==> config.mk <==
export PLATFORM = ihp-sg13g2
export DESIGN_NAME = cache_mem_arbiter
export DESIGN_NICKNAME = d
export VERILOG_FILES = /design/src/rtl/cache_mem_arbiter.sv
export SDC_FILE = /design/constraint.sdc
export NUM_CORES = 1
export LEC_CHECK = 0
export ABC_CLOCK_PERIOD_IN_PS = 1300
export BUFFER_PORTS_ARGS = -buffer_cell sg13g2_buf_1
export CELL_PAD_IN_SITES_DETAIL_PLACEMENT = 1
export CELL_PAD_IN_SITES_GLOBAL_PLACEMENT = 1
export CORE_MARGIN = 18
export CORE_UTILIZATION = 18
export DETAILED_ROUTE_END_ITERATION = 12
export PLACE_DENSITY = 0.88
export SYNTH_ARGS = -nofsm -noshare
export SYNTH_HDL_FRONTEND = slang
export SYNTH_SLANG_ARGS = --single-unit
==> constraint.sdc <==
create_clock -name clk -period 1.3 [get_ports clk]
set_input_delay 0.065 -clock clk [delete_from_list [all_inputs] [get_ports clk]]
set_output_delay 0.065 -clock clk [all_outputs]
set_load 0.05 [all_outputs]
==> src/rtl/cache_mem_arbiter.sv <==
// Merges the icache/dcache memory request streams onto one memory port and routes
// in-order memory responses back to the issuing cache via a source-ID FIFO.
module cache_mem_arbiter #(
    parameter int unsigned p_max_outstanding = 4
) (
    input  logic        clk,
    input  logic        reset,

    input  logic        cache0_req_val,
    output logic        cache0_req_rdy,
    input  logic [76:0] cache0_req_msg,
    output logic        cache0_resp_val,
    input  logic        cache0_resp_rdy,
    output logic [46:0] cache0_resp_msg,

    input  logic        cache1_req_val,
    output logic        cache1_req_rdy,
    input  logic [76:0] cache1_req_msg,
    output logic        cache1_resp_val,
    input  logic        cache1_resp_rdy,
    output logic [46:0] cache1_resp_msg,

    output logic        memreq_val,
    input  logic        memreq_rdy,
    output logic [76:0] memreq_msg,
    input  logic        memresp_val,
    output logic        memresp_rdy,
    input  logic [46:0] memresp_msg
);

    localparam int unsigned PtrW = $clog2(p_max_outstanding);
    localparam logic [PtrW:0]   CountFull = (PtrW + 1)'(p_max_outstanding);
    localparam logic [PtrW:0]   CountOne  = (PtrW + 1)'(1);
    localparam logic [PtrW-1:0] PtrOne    = PtrW'(1);

    logic                         prio_q;
    logic [p_max_outstanding-1:0] fifo_q;
    logic [PtrW-1:0]              head_q;
    logic [PtrW-1:0]              tail_q;
    logic [PtrW:0]                count_q;

    logic full;
    logic empty;
    logic grant;
    logic head_src;
    logic push;
    logic pop;

    // Request side: pure pass-through of the granted port.
    always_comb begin
        full  = (count_q == CountFull);
        empty = (count_q == '0);

        if (cache0_req_val && cache1_req_val) begin
            grant = prio_q;
        end else begin
            grant = cache1_req_val;
        end

        memreq_val     = (cache0_req_val | cache1_req_val) & ~full;
        memreq_msg     = grant ? cache1_req_msg : cache0_req_msg;
        cache0_req_rdy = ~grant & memreq_rdy & ~full;
        cache1_req_rdy = grant & memreq_rdy & ~full;
        push           = memreq_val & memreq_rdy;
    end

    // Response side: an empty FIFO stalls stray responses instead of dropping them.
    always_comb begin
        head_src        = fifo_q[head_q];
        cache0_resp_msg = memresp_msg;
        cache1_resp_msg = memresp_msg;
        cache0_resp_val = ~empty & ~head_src & memresp_val;
        cache1_resp_val = ~empty & head_src & memresp_val;
        memresp_rdy     = ~empty & (head_src ? cache1_resp_rdy : cache0_resp_rdy);
        pop             = memresp_val & memresp_rdy;
    end

    always_ff @(posedge clk) begin
        if (reset) begin
            prio_q  <= 1'b0;
            fifo_q  <= '0;
            head_q  <= '0;
            tail_q  <= '0;
            count_q <= '0;
        end else begin
            if (push) begin
                fifo_q[tail_q] <= grant;
                tail_q         <= tail_q + PtrOne;
                prio_q         <= ~grant;
            end
            if (pop) begin
                head_q <= head_q + PtrOne;
            end
            unique case ({push, pop})
                2'b10:   count_q <= count_q + CountOne;
                2'b01:   count_q <= count_q - CountOne;
                default: count_q <= count_q;
            endcase
        end
    end

endmodule

# Word-level counts from Yosys, hierarchy flattened
# Cells that the tools add are included.
[word_totals]
ff_bits = 12
out_inout_bits = 177
in_bits = 209
[classes]
n_addsub = 4
order_cmp = 3
reduce_logical = 4
muxes = 9
bitwise = 17
n_eq_ne = 3
[ops]
columns = ["op", "n"]
rows = [
  ["two-way mux 77 bit", 1],
  ["bitwise AND 1 bit", 12],
  ["< comparator 2 x 3 -> 1 bit, second input constant", 2],
  ["case mux 3 bit (2 select lines)", 1],
  ["adder 2 x 1 -> 2 bit, second input constant", 2],
  ["bitwise mux 4 bit", 1],
  ["two-way mux 1 bit", 4],
  ["NOT 1 bit", 4],
  ["adder 3 x 1 -> 3 bit, second input constant", 1],
  ["equality test 3 bit, second input constant", 1],
  ["logical NOT 3 bit", 1],
  ["subtractor 3 x 1 -> 3 bit, second input constant", 1],
  ["binary-select mux 1 bit (select 2 bit)", 1],
  ["demux 1 bit (select 2 bit)", 1],
  ["equality test 2 x 1 -> 1 bit, second input constant", 1],
  ["equality test 2 bit, second input constant", 1],
  ["greater-or-equal comparator 2 x 1 -> 1 bit, second input constant", 1],
  ["logical AND 1 bit", 2],
  ["nonzero test 2 bit", 1],
  ["bitwise OR 1 bit", 1],
]

# Logic depth before layout (Yosys ltp)
# Gate-level depths: netlist of the first run.
[depth]
ltp_word = 7
depth_mapped = 6
ltp_nobuf = 5

# Least setup slack after synthesis of the first run
# OpenSTA, ideal clock, no wires.
[synth_path]
path_kind = "register to register"
startpoint = "reg head_q[0]"
endpoint = "reg count_q[2]"
arrival_ns = 1.006
n_path_buf = 0
slack_ns = 0.172
path_stages_with_launch = 6
path_cell_list = "dfrbpq_1 > mux4_1 > mux2_2 > nand2_2 > mux2_1 > mux2_1"
[synth_via]
elab_chain_len = 7
word_cells_on_any_way = 9
[synth_lines]
columns = ["item", "line_no", "rtl"]
rows = [
  ["start: declaration", "38", "logic [PtrW-1:0] head_q;"],
  ["start signal: assignment", "92", "head_q <= head_q + PtrOne;"],
  ["binary-select mux 1 bit (select 2 bit) (*)", "69", "head_src = fifo_q[head_q];"],
  ["two-way mux 1 bit (not written as such) (*)", "69", ""],
  ["two-way mux 1 bit (*)", "74", "memresp_rdy = ~empty & (head_src ? cache1_resp_rdy : cache0_resp_rdy);"],
  ["bitwise AND 1 bit (*)", "74", ""],
  ["bitwise AND 1 bit (*)", "75", "pop = memresp_val & memresp_rdy;"],
  ["equality test 2 x 1 -> 1 bit or equality test 2 bit (tied branches)", "94", "unique case ({push, pop})"],
  ["case mux 3 bit (2 select lines) or nonzero test 2 bit (tied branches)", "-", ""],
  ["end signal: assignment", "95", "2'b10: count_q <= count_q + CountOne;"],
  ["end signal: assignment", "96", "2'b01: count_q <= count_q - CountOne;"],
  ["end signal: assignment", "97", "default: count_q <= count_q;"],
  ["end: declaration", "40", "logic [PtrW:0] count_q;"],
]
# Every way passes the cells marked *; elsewhere a longest branch is shown, timed or not. The select of a mux whose other input is x is not followed.
# A chain may end at the register's enable or synchronous reset.

# Final worst setup path of the first run
[layout_path]
startpoint = "reg head_q[0]"
endpoint = "reg count_q[1]"
# Same word-level chain as after synthesis.

==> results.json, run 1 <==
{
  "outcome": "complete, no violations",
  "die_x_um": 174,
  "fin_ws_ns": 0.0824,
  "first_global_vias": 2338,
  "gp_congestion": 0.644,
  "cts_made_buffers": 3,
  "ys_top_cells_by_area": "mux2_1, buf_1, dfrbpq_1",
  "drive_above_1_share_pct": 20.5,
  "finalMaxSlewViolations": 0,
  "hold_class": "input pin to output port",
  "hold_end": "cache0_resp_msg[31]",
  "fin_tns_setup_ns": 0,
  "crit_path_end_kind": "flip-flop",
  "setup.worst_path.class": "flip-flop to flip-flop",
  "avgViaCountPerCell": 4.95,
  "clkSinkCount": 12,
  "top_layer_used": "Metal4",
  "finalCriticalPeriod_ns": 1.22,
  "nets": 645,
  "io_buffers": 244,
  "clk_pin_slew_ns": 0.05,
  "period_share_pct": 93.7,
  "drtPass1Iterations": 4,
  "dr_total_vias": 2149,
  "critPathMaxStageDelay_ns": 0.28,
  "grt_max_degree": 9,
  "yosysTopAreaCell": "mux2_1",
  "num_antenna_cells": 0,
  "cts_tree": "done",
  "wl_metal3_um": 7770,
  "drt-total-wl_um": 15400,
  "relSlewSlack_pct": 90.6,
  "tap_cells": 0,
  "worstPathCellList": "mux4_1 -> mux2_2 -> nand2_2 -> mux2_1 -> mux2_1",
  "final_core_util_pct": 31.1,
  "initial_utilization_pct": 18.3,
  "maxCapViolCount": 0,
  "synth_top_area_share_pct": 44.5,
  "crit_family": "multiplexers",
  "r2r_end": "count_q[1]",
  "cts.root.buffer_cell": "buf_4",
  "core_sq_um": 18700,
  "synthCells": 256,
  "fp-row-count": 36,
  "track_usage_pct": 6.40,
  "wl_metal2_um": 7560,
  "grt_pass1_wl_um": 21100,
  "leakage_nw": 810,
  "timing.critical_path.arrival_ns": 1.28,
  "rsz0062_at_grt": "no",
  "ys_ff_latch": 12,
  "antenna_found_initial": 0,
  "rrSetupSlack_ns": 0.08,
  "r2r_start": "head_q[0]",
  "clockBufferDepth": 2,
  "drc": 0,
  "mostFrequentLayoutCell": "buf_1",
  "final_cell_mix": "buf_1, mux2_1, buf_8",
  "path_buf_inv": 0,
  "ant_nets": 0,
  "die_h_um": 174,
  "syn_area_sq_um": 3430,
  "dr_wl_metal4_um": 112,
  "yosysWarnings": 1,
  "postPlaceCellArea_sq_um": 5690,
  "ys_seq_area_share_pct": 17.2,
  "syn_to_final_growth_pct": 69.4,
  "hold_viol": 0,
  "h-tree-depth": 1,
  "reg2reg_depth": 5,
  "hold_path_depth": 0,
  "clk_latency_ns": 0.18,
  "ioPinCount": 386,
  "fin_area_sq_um": 5810,
  "placed_cells_incl_taps": 427,
  "layoutNonFillerInstCount": 434,
  "pre_cts_ws_ns": 0.0771,
  "hpwlAfterDp_um": 14200,
  "finalPower_mw": 2.07,
  "fp.dieArea_sq_um": 30300,
  "tightest_slew_ns": 0.235,
  "peakVddDrop_mv": 2.32,
  "setup_viol": 0,
  "synth_cell_types": 27,
  "hold_ws_ns": 0.130,
  "cp_common_cell": "mux2_1",
  "start_kind": "flip-flop",
  "gr-total-overflow": 0,
  "fin_worst_skew_ns": 0.00312,
  "synthFlopType": "dfrbpq_1",
  "drtIter0Drc": 95,
  "slowest_stage": "mux4_1",
  "hold_buffers": 0,
  "fmaxAchievable_mhz": 821,
  "worst-path-max-fanout": 4,
  "avgRoutedWirePerCell_um": 35.6,
  "power_density_nw_per_um2": 356,
  "min-delay-start": "memresp_msg[31]",
  "cp.required_ns": 1.36,
  "drv_fanout": 0,
  "avgSynthCellArea_sq_um": 13.4
}
-- state kept, by name (all words and copies together) (netlist names) --
signal	count
count_q	3
fifo_q	4
head_q	2
prio_q	1
tail_q	2
-- synthesized netlist by cell type (all sizes together), types with 3 or more instances --
cell type,instances
buf,105
mux2,85
dfrbpq,12
nor2,10
nor2b,8
inv,6
nand3,6
a21oi,3
nand2,3
xnor2,3
-- kinds of logic after synthesis --
logic type / synth area share, %
AND/OR/NAND/NOR: 8.36
flip-flops: 17.2
buffers and inverters: 23.5
other: 0.212
multiplexers: 46.2
XOR/XNOR: 2.12
AO/OA/AOI/OAI: 2.54
-- per-layer routing --
metal / vias up / global-route usage, %
Metal1: 1126 / -
Metal2: 1006 / 14.1
Metal3: 17 / 11.6
Metal4: 0 / 0.134
Metal5: - / 0
-- timing repair --
action	in CTS	in global routing
pin swaps	0	1
setup buffers	0	4
setup endpoints to repair	27	26
resized for setup	11	6
-- where the power goes --
| part | switching [mW] | internal, mW |
|---|---|---|
| Combinational | 0.686 | 0.637 |
| Sequential | 0.0265 | 0.550 |
| Clock | 0.0821 | 0.0851 |
-- layout make-up --
cell class	instances	area, sq um
clock buffer	3	43.5
fill	1410	12900
inverter	6	32.7
multi-input combinational	132	2030
sequential	12	593
tie	12	87.1
timing repair buffer	269	3020
-- worst max path at each step --
stage / end / start / slack [ns] / depth (start not counted)
after CTS: memreq_msg[22] / prio_q / 0.04 / 6
after detailed placement: fifo_q[2] / count_q[0] / 0.08 / 7
after floorplan: count_q[2] / head_q[0] / 0.17 / 5
final: count_q[1] / head_q[0] / 0.08 / 5
after global placement: count_q[2] / head_q[0] / 0.13 / 5
after global routing: memreq_msg[51] / prio_q / 0.0007 / 6
No activity file was read; power rests on OpenSTA's default activity.
==> run 2: changes to the inputs <==
--- a/config.mk
+++ b/config.mk
@@ -9,7 +9,7 @@
 export BUFFER_PORTS_ARGS = -buffer_cell sg13g2_buf_1
 export CELL_PAD_IN_SITES_DETAIL_PLACEMENT = 1
 export CELL_PAD_IN_SITES_GLOBAL_PLACEMENT = 1
-export CORE_MARGIN = 18
+export CORE_MARGIN = 24
 export CORE_UTILIZATION = 18
 export DETAILED_ROUTE_END_ITERATION = 12
 export PLACE_DENSITY = 0.88
==> run 2 against run 1 <==
Against the previous run: non-clock buffer count decreased by 2; routed wire length up 13%; sequential power shrank 0.7%; final area shrank 2.8%; sequential share of layout area rose by 0.20 points; clock skew rose by 0.0031 ns; register-to-register slack barely moved; largest power group unchanged; highest routed layer unchanged.
==> results.json, run 2 (synthesis gave the netlist of run 1 again) <==
{
  "hold_class": "input pin to output port",
  "largest_register_ffs": 4,
  "hold_viol": 0,
  "outcome": "complete, no violations",
  "hold_end": "cache0_resp_msg[22]",
  "pre_cts_ws_ns": 0.0714,
  "r2r_end": "count_q[1]",
  "track_usage_pct": 6.28,
  "p_sw_mw": 0.797,
  "clk_pin_slew_ns": 0.05,
  "rsz0062_at_grt": "yes",
  "swShare_pct": 39.2,
  "tap_cells": 0,
  "setup_viol": 0,
  "drive_above_1_share_pct": 21.3,
  "timing.critical_path.arrival_ns": 1.15,
  "avgRoutedWirePerCell_um": 40.5,
  "die_h_um": 186,
  "reg2reg_depth": 5,
  "tightest_slew_ns": 0.264,
  "critPathMaxStageDelay_ns": 0.21,
  "pwr-share-comb_pct": 63.7,
  "finalMaxSlewViolations": 0,
  "worst-path-max-fanout": 8,
  "top_regs": "fifo_q (4), count_q (3)",
  "placed_cells_incl_taps": 426,
  "cts_tree": "done",
  "relSlewSlack_pct": 89.5,
  "die_x_um": 186,
  "slowest_stage": "dfrbpq_1",
  "crit_path_end_kind": "output port",
  "nets": 643,
  "postPlaceCellArea_sq_um": 5500,
  "initial_utilization_pct": 18.8,
  "hold_path_depth": 0,
  "h-tree-depth": 1,
  "syn_to_final_growth_pct": 64.6,
  "rrSetupSlack_ns": 0.08,
  "dr_total_vias": 2215,
  "avgViaCountPerCell": 5.13,
  "drtPass1Iterations": 4,
  "cts_made_buffers": 3,
  "fin_tns_setup_ns": 0,
  "clk_latency_ns": 0.17,
  "antenna_found_initial": 0,
  "layoutNonFillerInstCount": 432,
  "r2r_start": "head_q[0]",
  "maxCapViolCount": 0,
  "clkSinkCount": 12,
  "gp_congestion": 0.635,
  "cp_common_cell": "buf_2",
  "drt-total-wl_um": 17500,
  "path_buf_inv": 4,
  "io_buffers": 244,
  "fp-row-count": 35,
  "min-delay-start": "memresp_msg[22]",
  "finalCriticalPeriod_ns": 1.22,
  "gr-total-overflow": 0,
  "hold_buffers": 0,
  "mostFrequentLayoutCell": "buf_1",
  "period_share_pct": 93.7,
  "leakage_nw": 791,
  "drtIter0Drc": 127,
  "power_density_nw_per_um2": 360,
  "drc": 0,
  "cp.required_ns": 1.24,
  "final_cell_mix": "buf_1, mux2_1, buf_8",
  "hpwlAfterDp_um": 16300,
  "max_flop_register": "fifo_q",
  "fin_area_sq_um": 5640,
  "first_global_vias": 2539,
  "start_kind": "flip-flop",
  "clkPwrFrac_pct": 8.0,
  "grt_max_degree": 9,
  "worstPathCellList": "inv_1 -> a21oi_2 -> buf_4 -> buf_2 -> mux2_1 -> buf_2",
  "fill_cells": 1390,
  "fin_worst_skew_ns": 0.00618,
  "clockBufferDepth": 2,
  "core_sq_um": 18200,
  "cts.root.buffer_cell": "buf_4",
  "ioPinCount": 386,
  "drv_fanout": 0,
  "power_frac_seq_pct": 28.2,
  "grt_pass1_wl_um": 22900,
  "fin_ws_ns": 0.0815,
  "final_core_util_pct": 31.0,
  "setup.worst_path.class": "flip-flop to output port",
  "p_int_mw": 1.23,
  "fmaxAchievable_mhz": 821,
  "num_antenna_cells": 0,
  "crit_family": "buffers and inverters",
  "ant_nets": 0,
  "peakVddDrop_mv": 1.91,
  "fp.dieArea_sq_um": 34600
}
==> run 2: stage by stage <==
stage,hold slack [ns],power (mW)
2_1_floorplan,0.222,1.60
6_report,0.130,2.03
3_5_place_dp,0.130,1.86
3_3_place_gp,0.130,1.84
4_1_cts,0.130,2.03
5_1_grt,0.131,2.12
==> run 2: power by group through the flow <==
stage / Combinational [mW] / Sequential [mW] / Clock, mW
after detailed placement: 1.28 / 0.580 / 0
final: 1.29 / 0.573 / 0.163
after global placement: 1.26 / 0.577 / 0
after CTS: 1.29 / 0.574 / 0.165
after global routing: 1.37 / 0.578 / 0.177
after floorplan: 1.03 / 0.574 / 0
==> run 2: cell type report <==
cell class                 count  area (sq um)  share of cell area (%)
timing repair buffer         267          2860                    50.6
clock buffer                   3          43.5                   0.772
tie                           12          87.1                    1.54
inverter                       6          32.7                   0.579
multi-input combinational    132          2030                    36.0
sequential                    12           588                    10.4
==> run 2: worst max path at each step <==
stage	cells past startpoint	end	startpoint
after global routing	6	fifo_q[1]	count_q[0]
after CTS	6	memreq_msg[23]	prio_q
after floorplan	5	count_q[2]	head_q[0]
final	6	memreq_msg[23]	prio_q
after detailed placement	5	count_q[1]	head_q[0]
after global placement	5	count_q[1]	head_q[0]
==> run 2: repair_timing <==
item	CTS	global route
resized for setup	24	9
endpoints found under the setup margin	45	60
gates cloned	0	0
setup buffers	0	3
==> run 2: per-layer routing <==
metal / vias to the layer above / global-route usage, % / wire (um) / part of all wire (%)
Metal2: 1079 / 13.6 / 8540 / 49
Metal5: - / 0 / 0 / 0
Metal1: 1124 / - / - / -
Metal3: 12 / 11.7 / 8920 / 51
Metal4: 0 / 0 / 46 / 0.26
==> run 2: worst register-to-register path, stage delays in order, from the launching register on <==
cell and delay (ns):
dfrbpq_1 0.23, mux4_1 0.28, mux2_2 0.18, nand2_2 0.10, mux2_1 0.17, mux2_1 0.15
